## config.mk

```make
export PLATFORM = asap7
export DESIGN_NAME = mem_access_unit
export DESIGN_NICKNAME = d
export VERILOG_FILES = /design/src/rtl/mem_access_unit.sv
export SDC_FILE = /design/constraint.sdc
export NUM_CORES = 1
export LEC_CHECK = 0
export ABC_AREA = 0
export BUFFER_PORTS_ARGS = -buffer_cell BUFx2_ASAP7_75t_R
export CELL_PAD_IN_SITES_DETAIL_PLACEMENT = 1
export CELL_PAD_IN_SITES_GLOBAL_PLACEMENT = 1
export CORE_MARGIN = 0.5
export CORE_UTILIZATION = 30
export CORNER = TC
export DETAILED_ROUTE_END_ITERATION = 8
export MAX_ROUTING_LAYER = M5
export PLACE_DENSITY = 0.7
export SYNTH_ARGS = -nofsm -noshare
export SYNTH_HDL_FRONTEND = slang
export SYNTH_SLANG_ARGS = --single-unit
```

## constraint.sdc

```tcl
# times in ps, capacitances in fF
create_clock -name clk -period 380 [get_ports clk]
set_clock_uncertainty 20 [all_clocks]
set_input_delay 38 -clock clk [delete_from_list [all_inputs] [get_ports clk]]
set_output_delay 38 -clock clk [all_outputs]
set_load 2 [all_outputs]
```

## src/rtl/mem_access_unit.sv

```systemverilog
`default_nettype none
// ============================================================================
// Module      : mem_access_unit
// Description : MEM pipeline stage. Consumes the EX/MEM register outputs,
//               performs loads/stores over a req/ack data-memory bus, stalls
//               the upstream pipeline while an access is outstanding, and
//               registers the MEM/WB outputs. Bubbles are inserted while the
//               stage is busy or an access is dropped. Misaligned addresses
//               and bus timeouts each raise a one-cycle error pulse.
// Ports       :
//   clk, reset (async, active-low)
//   EX/MEM in  : MemRead_in, MemWrite_in, MemToReg_in, RegWrite_in,
//                ALUResult_in, RD2_in, WriteReg_in
//   stall      : combinational freeze of EX/MEM and earlier stages
//   Bus        : mem_req, mem_we, mem_addr, mem_wdata (registered),
//                mem_ack, mem_rdata
//   MEM/WB out : RegWrite_out, MemToReg_out, ReadData_out, ALUResult_out,
//                WriteReg_out
//   Errors     : err_misalign, err_timeout (one-cycle registered pulses)
// Revision    : 1.0 - initial release
// ============================================================================
module mem_access_unit #(
   parameter int TIMEOUT_CYCLES = 16,
   parameter int ADDR_W         = 32
) (
   input  logic              clk,
   input  logic              reset,
   input  logic              MemRead_in,
   input  logic              MemWrite_in,
   input  logic              MemToReg_in,
   input  logic              RegWrite_in,
   input  logic [31:0]       ALUResult_in,
   input  logic [31:0]       RD2_in,
   input  logic [4:0]        WriteReg_in,
   output logic              stall,
   output logic              mem_req,
   output logic              mem_we,
   output logic [ADDR_W-1:0] mem_addr,
   output logic [31:0]       mem_wdata,
   input  logic              mem_ack,
   input  logic [31:0]       mem_rdata,
   output logic              RegWrite_out,
   output logic              MemToReg_out,
   output logic [31:0]       ReadData_out,
   output logic [31:0]       ALUResult_out,
   output logic [4:0]        WriteReg_out,
   output logic              err_misalign,
   output logic              err_timeout
);

   // One extra bit keeps TIMEOUT_CYCLES-1 representable for every legal value.
   localparam int              CNT_W    = $clog2(TIMEOUT_CYCLES) + 1;
   localparam logic [CNT_W-1:0] CNT_LAST = CNT_W'(TIMEOUT_CYCLES - 1);

   typedef enum logic [0:0] {
      S_IDLE = 1'b0,
      S_WAIT = 1'b1
   } state_t;

   state_t              state_q, state_d;
   logic [CNT_W-1:0]    cnt_q, cnt_d;
   logic                mem_req_q, mem_req_d;
   logic                mem_we_q, mem_we_d;
   logic [ADDR_W-1:0]   mem_addr_q, mem_addr_d;
   logic [31:0]         mem_wdata_q, mem_wdata_d;
   logic                regwrite_q, regwrite_d;
   logic                memtoreg_q, memtoreg_d;
   logic [31:0]         readdata_q, readdata_d;
   logic [31:0]         aluresult_q, aluresult_d;
   logic [4:0]          writereg_q, writereg_d;
   logic                err_misalign_q, err_misalign_d;
   logic                err_timeout_q, err_timeout_d;

   logic                access;
   logic                misaligned;
   logic [ADDR_W-1:0]   addr_in;

   assign access     = MemRead_in | MemWrite_in;
   assign misaligned = |ALUResult_in[1:0];

   // Fit the 32-bit effective address onto the bus address width.
   generate
      if (ADDR_W > 32) begin : g_addr_wide
         assign addr_in = {{(ADDR_W-32){1'b0}}, ALUResult_in};
      end else begin : g_addr_narrow
         assign addr_in = ALUResult_in[ADDR_W-1:0];
      end
   endgenerate

   always_comb begin
      state_d        = state_q;
      cnt_d          = cnt_q;
      mem_req_d      = mem_req_q;
      mem_we_d       = mem_we_q;
      mem_addr_d     = mem_addr_q;
      mem_wdata_d    = mem_wdata_q;
      // MEM/WB defaults to a bubble; paths that retire an instruction
      // override the control bits.
      regwrite_d     = 1'b0;
      memtoreg_d     = 1'b0;
      readdata_d     = 32'h0;
      aluresult_d    = ALUResult_in;
      writereg_d     = WriteReg_in;
      err_misalign_d = 1'b0;
      err_timeout_d  = 1'b0;
      stall          = 1'b0;

      case (state_q)
         S_IDLE: begin
            if (!access) begin
               regwrite_d = RegWrite_in;
               memtoreg_d = MemToReg_in;
            end else if (misaligned) begin
               // Dropped without a bus cycle; the pipeline keeps moving.
               err_misalign_d = 1'b1;
            end else begin
               stall       = 1'b1;
               state_d     = S_WAIT;
               cnt_d       = '0;
               mem_req_d   = 1'b1;
               mem_we_d    = MemWrite_in;  // read+write together acts as a write
               mem_addr_d  = addr_in;
               mem_wdata_d = RD2_in;
            end
         end

         S_WAIT: begin
            // Ack has priority over timeout when both land in one cycle.
            if (mem_ack) begin
               state_d    = S_IDLE;
               mem_req_d  = 1'b0;
               regwrite_d = RegWrite_in;
               memtoreg_d = MemToReg_in;
               readdata_d = mem_we_q ? 32'h0 : mem_rdata;
            end else if (cnt_q == CNT_LAST) begin
               // Release the pipeline on the last cycle and drop the access.
               state_d       = S_IDLE;
               mem_req_d     = 1'b0;
               err_timeout_d = 1'b1;
            end else begin
               stall = 1'b1;
               cnt_d = cnt_q + CNT_W'(1);
            end
         end

         default: begin
            state_d   = S_IDLE;
            mem_req_d = 1'b0;
         end
      endcase
   end

   always_ff @(posedge clk or negedge reset) begin
      if (!reset) begin
         state_q        <= S_IDLE;
         cnt_q          <= '0;
         mem_req_q      <= 1'b0;
         mem_we_q       <= 1'b0;
         mem_addr_q     <= '0;
         mem_wdata_q    <= 32'h0;
         regwrite_q     <= 1'b0;
         memtoreg_q     <= 1'b0;
         readdata_q     <= 32'h0;
         aluresult_q    <= 32'h0;
         writereg_q     <= 5'h0;
         err_misalign_q <= 1'b0;
         err_timeout_q  <= 1'b0;
      end else begin
         state_q        <= state_d;
         cnt_q          <= cnt_d;
         mem_req_q      <= mem_req_d;
         mem_we_q       <= mem_we_d;
         mem_addr_q     <= mem_addr_d;
         mem_wdata_q    <= mem_wdata_d;
         regwrite_q     <= regwrite_d;
         memtoreg_q     <= memtoreg_d;
         readdata_q     <= readdata_d;
         aluresult_q    <= aluresult_d;
         writereg_q     <= writereg_d;
         err_misalign_q <= err_misalign_d;
         err_timeout_q  <= err_timeout_d;
      end
   end

   assign mem_req       = mem_req_q;
   assign mem_we        = mem_we_q;
   assign mem_addr      = mem_addr_q;
   assign mem_wdata     = mem_wdata_q;
   assign RegWrite_out  = regwrite_q;
   assign MemToReg_out  = memtoreg_q;
   assign ReadData_out  = readdata_q;
   assign ALUResult_out = aluresult_q;
   assign WriteReg_out  = writereg_q;
   assign err_misalign  = err_misalign_q;
   assign err_timeout   = err_timeout_q;

endmodule
`default_nettype wire

```

==> results by group, run 1 <==
Cells and area
  – Filler cells: 2,024
  – Area Growth Syn to Fin: 77.9%
  – Number of nets at the end of the flow: 1,422
  – Antenna diodes: 0
  – Fin util: 54.5%
  – Fraction of layout instances using a drive strength above 1: 56.3%

Synth
  – Register area share after synthesis: 67.7%
  – Main synth FF type: DFFASRHQNx1
  – Cell taking the most area after synthesis: DFFASRHQNx1
  – List of most frequent post-synthesis cells: INVx1, DFFASRHQNx1, AO21x1
  – FF+latch count, synth: 145
  – Async SR Flop Fraction: 100%
  – Most frequent cell after synthesis: INVx1
  – Cell count after synthesis: 512
  – Area share of the leading cell type in the synthesized netlist: 67.7%
  – Average cell area after synthesis: 0.159 um^2
  – Combined area of all synthesized cells: 81.2 um^2
  – Top area cells in the synthesized netlist: DFFASRHQNx1, INVx1, AO21x1
  – Synthesis Warnings: 1
  – Number of unique standard cell types used by synthesis: 22

Global route
  – Overflow left after global routing: 0
  – Routing usage on M2: 18.9%
  – Global-route track usage on M4: 3.63%
  – Layer carrying the most global-route usage: M2
  – Via count of the first global-routing pass: 6,816
  – Global routing usage on M3: 18.5%
  – Global-route usage over all layers: 11.7%
  – Pin count of the biggest net entering global routing: 60
  – Wire length of the first global-routing pass: 3450 um

Clocking
  – H-tree lvl count: 4
  – Clock tree from TritonCTS: done
  – Maximum clock insertion buffer count: 2
  – Clock-pin transition on the worst setup and hold timing paths: 20 ps
  – CTS buffer count: 17
  – Clock insertion delay at the later pin of the skew report: 85 ps
  – Clock sink total: 145
  – Buffer cell driving the clock tree root: BUFx4

Power
  – Worst-case vdd ir drop: 3430 uV
  – Power per Cell Area: 8490 nW/um^2
  – Total design power: 1.23 mW
  – Standby leakage power: 106 nW

Setup path
  – Cell type group with the largest total delay on the critical path: simple AND/OR/NAND/NOR gates
  – Crit path kind: reg -> out
  – Worst-path fanout max: 5
  – Crit path launch type: flop
  – Crit. End Element: primary output
  – Slowest cell on the critical path: DFFASRHQNx1
  – Delay contributed by the slowest stage of the critical path: 77 ps
  – Arrival time at the worst endpoint: 311 ps
  – Crit path required time: 322 ps
  – Buffering stage count on the worst path with inverters included: 1
  – Critical path cell sequence: OR4x2, OA21x2, OR2x2, BUFx2

Detailed routing
  – Number of vias per cell: 5.52
  – Routed via count: 7,986
  – Per-cell routed wire length: 1.91 um
  – Detailed-route DRC error count: 0
  – Initial DRT Pass Iterations: 4
  – DRC marker count from the first detailed-route iteration: 123
  – Final ANT Viol Nets: 0
  – Detailed-route wire length: 2760 um

Floorplan
  – Count of pins on the block boundary: 248
  – Die footprint: 305 um^2
  – Chip width: 17.5 um
  – Site row count: 60
  – Initial Util: 30.6%
  – Total core area: 265 um^2
  – Die height: 17.5 um

STA
  – Hold violation count in the final report: 0
  – Clock period minus final worst setup slack: 369 ps
  – Number of max-slew violations in the final report: 0
  – Setup Viol. Count Final: 0
  – Unrepaired setup endpoints after global routing: false
  – Worst rel slew slack: 56.3%
  – Fmax: 2710 MHz
  – Post-route setup TNS: 0 ps
  – Share of the clock period used by the worst path: 97.2%
  – Worst-Margin Slew: 140 ps

Place
  – Detailed-placement wirelength estimate: 1400 um
  – Final weighted congestion in routability-driven placement: 0.566
  – Number of buffers inserted by port buffering: 247

Status
  – Status: completed

Job
  – Max Cap Violations: 0

Hold path
  – Hold WC Path Type: in -> reg
-- final timing paths --
check,start,to,slack [ps],cells past startpoint
setup reg to reg,state_q,mem_wdata[26],64,5
hold reg to reg,mem_req,mem_req,44,1
max in group asynchronous,reset,ReadData_out[30],266,5
setup / recovery,cnt_q[2],stall,11,4
min in group asynchronous,reset,mem_wdata[18],7,5
hold / removal,mem_rdata[22],ReadData_out[22],4,5
-- registers in the layout, summed over array words and instances (netlist names) --
name and cells:
mem_req 1, cnt_q 5, ReadData_out 32, MemToReg_out 1, state_q 1, mem_we 1, err_misalign 1, RegWrite_out 1
ALUResult_out 32, mem_addr 32, WriteReg_out 5, err_timeout 1, mem_wdata 32
-- report_power, final --
group          switching, mW  leakage, nW  internal [mW]
Combinational          0.171         74.3          0.170
Clock                  0.221         7.47          0.223
Sequential            0.0264         24.0          0.416
Total                  0.418          106          0.809
-- cells in the final DEF (no fill, tap or decap), types with 2 or more instances in the layout --
cell type and count:
BUFx2 650, INVx1 146, DFFASRHQNx1 145, TIEHIx1 145, AO21x1 67, AND3x1 62, AND2x2 37, BUFx10 17
BUFx3 12, OA21x2 8, CKINVDCx6p67 5, OR3x1 4, NOR2x1 3, OAI21x1 3, INVx5 3, OR4x2 2
BUFx4 2, INVx3 2, CKINVDCx8 2
-- kinds of logic (layout without fill, tap and decap cells) --
| group | after synthesis | count (layout) | share of synthesized area, % |
|---|---|---|---|
| buffers and inverters | 172 | 843 | 10.6 |
| flip-flops | 145 | 145 | 67.7 |
| AND/OR/NAND/NOR | 110 | 110 | 12.0 |
| AO/OA/AOI/OAI | 84 | 84 | 9.66 |
| other | 1 | 145 | 0.0539 |
-- metal layers --
| layer | share of wire, % | routed length (um) |
|---|---|---|
| M2 | 32 | 885 |
| M3 | 54 | 1490 |
| M4 | 9.4 | 261 |
| M5 | 4.5 | 124 |
| M6 | 0 | 0 |
| M7 | 0 | 0 |
-- metrics by stage --
| stage | setup slack, ps | instance area (um^2) | hold WS, ps | std cells |
|---|---|---|---|---|
| floorplan | 120 | 87.5 | -3.16 | 656 |
| global placement | 78.5 | 108 | 23.4 | 1009 |
| detailed placement | 74.7 | 108 | 23.5 | 1009 |
| CTS | 8.29 | 130 | -39.3 | 1251 |
| global route | 1.62 | 144 | 0.459 | 1447 |
| finish | 10.6 | 144 | 3.59 | 1447 |
-- cell type report --
type	instances	area (um^2)	area share, %
Clock inverter	14	3.28	2.27
Multi-Input combinational cell	194	17.6	12.2
Timing Repair Buffer	665	48.9	33.8
Tie cell	145	6.34	4.39
Inverter	146	6.39	4.42
Clock buffer	18	3.57	2.47
Sequential cell	145	55.0	38.0
Tap cell	120	3.50	2.42
-- tightest hold or removal path, stage by stage --
cell and delay (ps):
BUFx2 16, BUFx2 18, BUFx2 17, AND2x2 19, BUFx2 18
-- timing repair --
action / in CTS / in global routing
setup buffers: 0 / 1
endpoints found under the hold margin: 203 / 114
setup endpoints to repair: 0 / 1
hold buffers: 210 / 195
Power figures use the tool's default switching activity.
==> run 2, diff against run 1 <==
--- a/config.mk
+++ b/config.mk
@@ -9,12 +9,13 @@
 export BUFFER_PORTS_ARGS = -buffer_cell BUFx2_ASAP7_75t_R
 export CELL_PAD_IN_SITES_DETAIL_PLACEMENT = 1
 export CELL_PAD_IN_SITES_GLOBAL_PLACEMENT = 1
-export CORE_MARGIN = 0.5
+export CORE_MARGIN = 1
 export CORE_UTILIZATION = 30
 export CORNER = TC
 export DETAILED_ROUTE_END_ITERATION = 8
 export MAX_ROUTING_LAYER = M5
 export PLACE_DENSITY = 0.7
+export SKIP_CTS_REPAIR_TIMING = 1
 export SYNTH_ARGS = -nofsm -noshare
 export SYNTH_HDL_FRONTEND = slang
 export SYNTH_SLANG_ARGS = --single-unit
==> results by group, run 2 (synthesized netlist as in run 1, its figures left out) <==
Place
  – DP Cell Count: 1,007
  – Detailed-placement wirelength estimate: 1520 um
  – Worst slack at placement: 102 ps
  – Number of buffers inserted by port buffering: 247
  – Final weighted congestion in routability-driven placement: 0.573

Detailed routing
  – Per-cell routed wire length: 1.88 um
  – DRC marker count from the first detailed-route iteration: 148
  – Detailed-route wire length: 2350 um
  – Final ANT Viol Nets: 0
  – Routed via count: 6,831
  – Number of vias per cell: 5.47
  – Detailed-route DRC error count: 0
  – Initial DRT Pass Iterations: 3

Cells and area
  – Filler cells: 1,861
  – Count of placed standard cells in the final layout, fillers left out: 1,249
  – Most frequent cells in the layout: BUFx2, INVx1, DFFASRHQNx1, TIEHIx1, AO21x1
  – Commonest non-fill, non-tap cell in the layout: BUFx2
  – Area Growth Syn to Fin: 59.2%
  – Number of nets at the end of the flow: 1,224
  – Antenna diodes: 0
  – Fraction of layout instances using a drive strength above 1: 48.6%

Global route
  – Via count of the first global-routing pass: 5,711
  – Wire length of the first global-routing pass: 3080 um
  – Routing usage on M2: 15.9%
  – Global-route usage over all layers: 9.27%
  – Layer carrying the most global-route usage: M2
  – Overflow left after global routing: 0
  – Global routing usage on M3: 13.2%
  – Global-route track usage on M4: 3.59%
  – Pin count of the biggest net entering global routing: 54

Setup path
  – Crit path kind: reg -> out
  – Crit. End Element: primary output
  – Critical path cell sequence: OR4x2, OA21x2, OR2x2, BUFx2
  – Crit path required time: 322 ps
  – Arrival time at the worst endpoint: 309 ps
  – Delay contributed by the slowest stage of the critical path: 77 ps
  – FF-to-FF Start: state_q
  – Worst-path fanout max: 6
  – Slowest cell on the critical path: DFFASRHQNx1
  – CP Launch Point: cnt_q[0]
  – Crit path launch type: flop

Job
  – Max Cap Violations: 0

Clocking
  – Clock-pin transition on the worst setup and hold timing paths: 17 ps
  – H-tree lvl count: 4
  – Clock sink total: 145
  – Buffer cell driving the clock tree root: BUFx4
  – Clock tree from TritonCTS: done
  – Clock insertion delay at the later pin of the skew report: 84 ps
  – Maximum clock insertion buffer count: 2
  – CTS buffer count: 17

Power
  – Worst-case vdd ir drop: 2930 uV
  – Standby leakage power: 91.2 nW
  – Power per Cell Area: 9110 nW/um^2

STA
  – Setup Viol. Count Final: 0
  – Worst-Margin Slew: 236 ps
  – Post-route setup TNS: 0 ps
  – Worst Setup Slack, final: 12.9 ps
  – Number of max-slew violations in the final report: 0
  – Hold violation count in the final report: 68
  – Clock period minus final worst setup slack: 367 ps
  – Share of the clock period used by the worst path: 96.6%
  – Hold slack: -35.4 ps
  – Worst rel slew slack: 26.2%
  – Fmax: 2720 MHz
  – Unrepaired setup endpoints after global routing: false

Hold path
  – Startpoint of the most critical hold path: RD2_in[2]
  – Hold WC Path Type: in -> reg

Floorplan
  – Die footprint: 341 um^2
  – Chip width: 18.5 um
  – Initial Util: 30.5%
  – Total core area: 266 um^2
  – Count of pins on the block boundary: 248
  – Site row count: 60
  – Die height: 18.5 um

Status
  – Status: finished, violations left
  – Violations in the final reports: negative hold slack
==> run 2: cell types whose count changed in the layout (fill, tap and decap cells not counted), sizes merged <==
cell     change
BUF        -197
INV          +3
CKINVDC      -4
==> run 2: stage by stage <==
step                      power [mW]  util (%)  instance area (um^2)
after floorplan                0.606         -                  87.5
after global placement         0.711      40.6                   108
after detailed placement       0.714      40.6                   108
after CTS                       1.15      42.9                   114
after global routing            1.22      48.6                   129
final                           1.18      48.6                   129
==> run 2: report_power, final <==
part | total (mW) | switching, mW | internal [mW]
clock | 0.434 | 0.210 | 0.224
sequential | 0.440 | 0.0238 | 0.416
combinational | 0.304 | 0.159 | 0.145
==> run 2: layer usage <==
metal	wire length [um]	vias to the layer above
M1	-	2597
M2	874	3696
M3	1160	412
M4	223	126
M5	94	0
M6	0	0
M7	0	-
==> run 2: final timing paths <==
path | slack (ps) | endpoint | cells past startpoint
setup / recovery | 13 | stall | 4
hold / removal | -35 | mem_wdata[2] | 3
setup reg to reg | 76 | mem_wdata[24] | 6
hold reg to reg | 38 | mem_req | 1
max in group asynchronous | 227 | ReadData_out[1] | 5
min in group asynchronous | 6 | mem_addr[20] | 5
==> run 2: area by class of cell <==
type                       instances  area [um^2]  area share (%)
tie                              145         6.34            4.91
sequential                       145         55.0            42.5
multi-input combinational        194         17.6            13.6
timing repair buffer             467         34.5            26.7
tap                              120         3.50            2.71
inverter                         146         6.39            4.94
clock inverter                    13         2.27            1.76
clock buffer                      19         3.72            2.88
==> run 2: worst max-delay path: cells and delay by family (launching register included) <==
family	cells	cell delay (ps)
and+or+nand+nor	2	91
DFF	1	77
AOI/OAI and AO/OA	1	31
buffers and inverters	1	25
==> run 3, diff against run 2 <==
--- a/config.mk
+++ b/config.mk
@@ -13,6 +13,7 @@
 export CORE_UTILIZATION = 30
 export CORNER = TC
 export DETAILED_ROUTE_END_ITERATION = 8
+export HOLD_SLACK_MARGIN = 3.0
 export MAX_ROUTING_LAYER = M5
 export PLACE_DENSITY = 0.7
 export SKIP_CTS_REPAIR_TIMING = 1
==> constraint.sdc (replaced) <==
# times in ps, capacitances in fF
create_clock -name clk -period 380 [get_ports clk]
set_clock_uncertainty 20 [all_clocks]
set_input_delay 38 -clock clk [delete_from_list [all_inputs] [get_ports clk]]
set_output_delay 38 -clock clk [all_outputs]
set_load 1 [all_outputs]
==> results by group, run 3 (synthesized netlist as in run 1, its figures left out) <==
Detailed routing
  – DRC marker count from the first detailed-route iteration: 114
  – Length of routed M4 wiring: 215 um
  – Detailed-route wire length: 2410 um
  – Per-cell routed wire length: 1.94 um
  – Number of vias per cell: 5.49
  – Final ANT Viol Nets: 0
  – Routed M2 length: 914 um
  – Detailed-route DRC error count: 0
  – Initial DRT Pass Iterations: 4
  – M3 layer wire length in the routed design: 1180 um
  – Routed via count: 6,837

Setup path
  – Crit. End Element: primary output
  – Crit path launch type: flop
  – Crit path required time: 322 ps
  – Crit path kind: reg -> out
  – Worst-path fanout max: 6
  – Arrival time at the worst endpoint: 309 ps
  – Slowest cell on the critical path: DFFASRHQNx1
  – FF-to-FF Start: state_q
  – Buffering stage count on the worst path with inverters included: 1
  – Worst R2R Setup Slack: 68 ps
  – Delay contributed by the slowest stage of the critical path: 79 ps
  – Cell type group with the largest total delay on the critical path: simple AND/OR/NAND/NOR gates
  – Worst R2R Path Depth: 5
  – Capture point of the worst reg-to-reg path: mem_wdata[31]
  – Critical path cell sequence: OR4x2, OA21x2, OR2x2, BUFx2

STA
  – Worst-Margin Slew: 169 ps
  – Fmax: 2720 MHz
  – Post-route setup TNS: 0 ps
  – Hold slack: -36.1 ps
  – Number of max-slew violations in the final report: 0
  – Unrepaired setup endpoints after global routing: false
  – Clock period minus final worst setup slack: 367 ps
  – Hold violation count in the final report: 71
  – Worst rel slew slack: 47.2%
  – Setup Viol. Count Final: 0
  – Share of the clock period used by the worst path: 96.7%

Place
  – DP Cell Count: 1,005
  – Placed inst area: 108 um^2
  – Final weighted congestion in routability-driven placement: 0.571
  – Number of buffers inserted by port buffering: 247
  – Detailed-placement wirelength estimate: 1510 um

Clocking
  – H-tree lvl count: 4
  – CTS buffer count: 17
  – Clock tree from TritonCTS: done
  – Clock-pin transition on the worst setup and hold timing paths: 18 ps
  – Clock sink total: 145
  – Clock insertion delay at the later pin of the skew report: 85 ps
  – Maximum clock insertion buffer count: 2
  – Buffer cell driving the clock tree root: BUFx4

Cells and area
  – Fraction of layout instances using a drive strength above 1: 48.5%
  – Antenna diodes: 0
  – Number of nets at the end of the flow: 1,221
  – Area occupied by registers: 55.0 um^2
  – Area Growth Syn to Fin: 59.1%
  – Filler cells: 1,905
  – Commonest non-fill, non-tap cell in the layout: BUFx2
  – Cell area after layout: 129 um^2
  – Count of placed standard cells in the final layout, fillers left out: 1,246
  – Most frequent cells in the layout: BUFx2, INVx1, DFFASRHQNx1, TIEHIx1, AO21x1
  – Multi-input combinational cell area: 17.6 um^2

Hold path
  – Hold WC Path Type: in -> reg
  – Startpoint of the most critical hold path: RD2_in[2]
  – Hold path depth: 3
  – Worst-case hold path end point: mem_wdata[2]

Power
  – Worst-case vdd ir drop: 2930 uV
  – Total design power: 1.16 mW
  – Standby leakage power: 91.0 nW
  – Power per Cell Area: 8960 nW/um^2

Global route
  – Pin count of the biggest net entering global routing: 63
  – Global-route usage over all layers: 9.33%
  – Wire length of the first global-routing pass: 3080 um
  – Overflow left after global routing: 0
  – Via count of the first global-routing pass: 5,726

Floorplan
  – Count of pins on the block boundary: 248
  – Die height: 18.5 um
  – Chip width: 18.5 um
  – Total core area: 266 um^2
  – Site row count: 60
  – Initial Util: 30.5%
  – Die footprint: 341 um^2

Status
  – Violations in the final reports: negative hold slack
  – Status: finished, violations left

Job
  – Max Cap Violations: 0
[run 3: changes by cell type in the layout (fill, tap and decap cells not counted), sizes merged]
cell | previous run | this run
BUF | 486 | 483
[run 3: worst register-to-register path, delay by kind of cell (launching register included)]
family	cells	stage delay [ps]
buffers and inverters	2	66
and+or+nand+nor	1	57
DFF	1	63
AOI/OAI and AO/OA	2	86
[run 3: power breakdown]
part	total [mW]	internal [mW]	switching, mW
combinational	0.282	0.144	0.137
sequential	0.441	0.416	0.0244
clock	0.434	0.226	0.208
[run 3: final cells by class]
cell class                      instances  area share [%]
Multi-Input combinational cell        194            13.6
Tie cell                              145            4.91
Sequential cell                       145            42.6
Timing Repair Buffer                  464            26.6
Inverter                              146            4.94
Clock inverter                         13            1.76
Tap cell                              120            2.71
Clock buffer                           19            2.90
[run 3: through the flow]
stage               hold slack, ps  setup slack, ps  util, %
floorplan                    -3.16              121        -
global placement              23.4             81.3     40.5
detailed placement            23.5             80.5     40.5
CTS                          -69.3             8.94     42.8
global route                 -39.8            0.372     48.6
finish                       -36.1             12.7     48.6
[run 3: routing by layer]
layer  up-vias  part of all wire [%]  track usage [%]
M7           -                     0                -
M6           0                     0                -
M5           0                   4.3             2.96
M4         137                   8.9             3.13
M3         418                    49             13.0
M2        3691                    38             16.6
M1        2591                     -                -
[run 3: worst max-delay path by stage]
| stage | slack (ps) | startpoint | to | depth (start not counted) |
|---|---|---|---|---|
| after global routing | 0.4 | cnt_q[1] | stall | 4 |
| final | 13 | cnt_q[1] | stall | 4 |
| after floorplan | 121 | cnt_q[1] | cnt_q[2] | 5 |
| after global placement | 81 | MemWrite_in | mem_addr[3] | 5 |
| after detailed placement | 80 | MemWrite_in | mem_wdata[29] | 5 |
| after CTS | 9 | cnt_q[1] | stall | 4 |
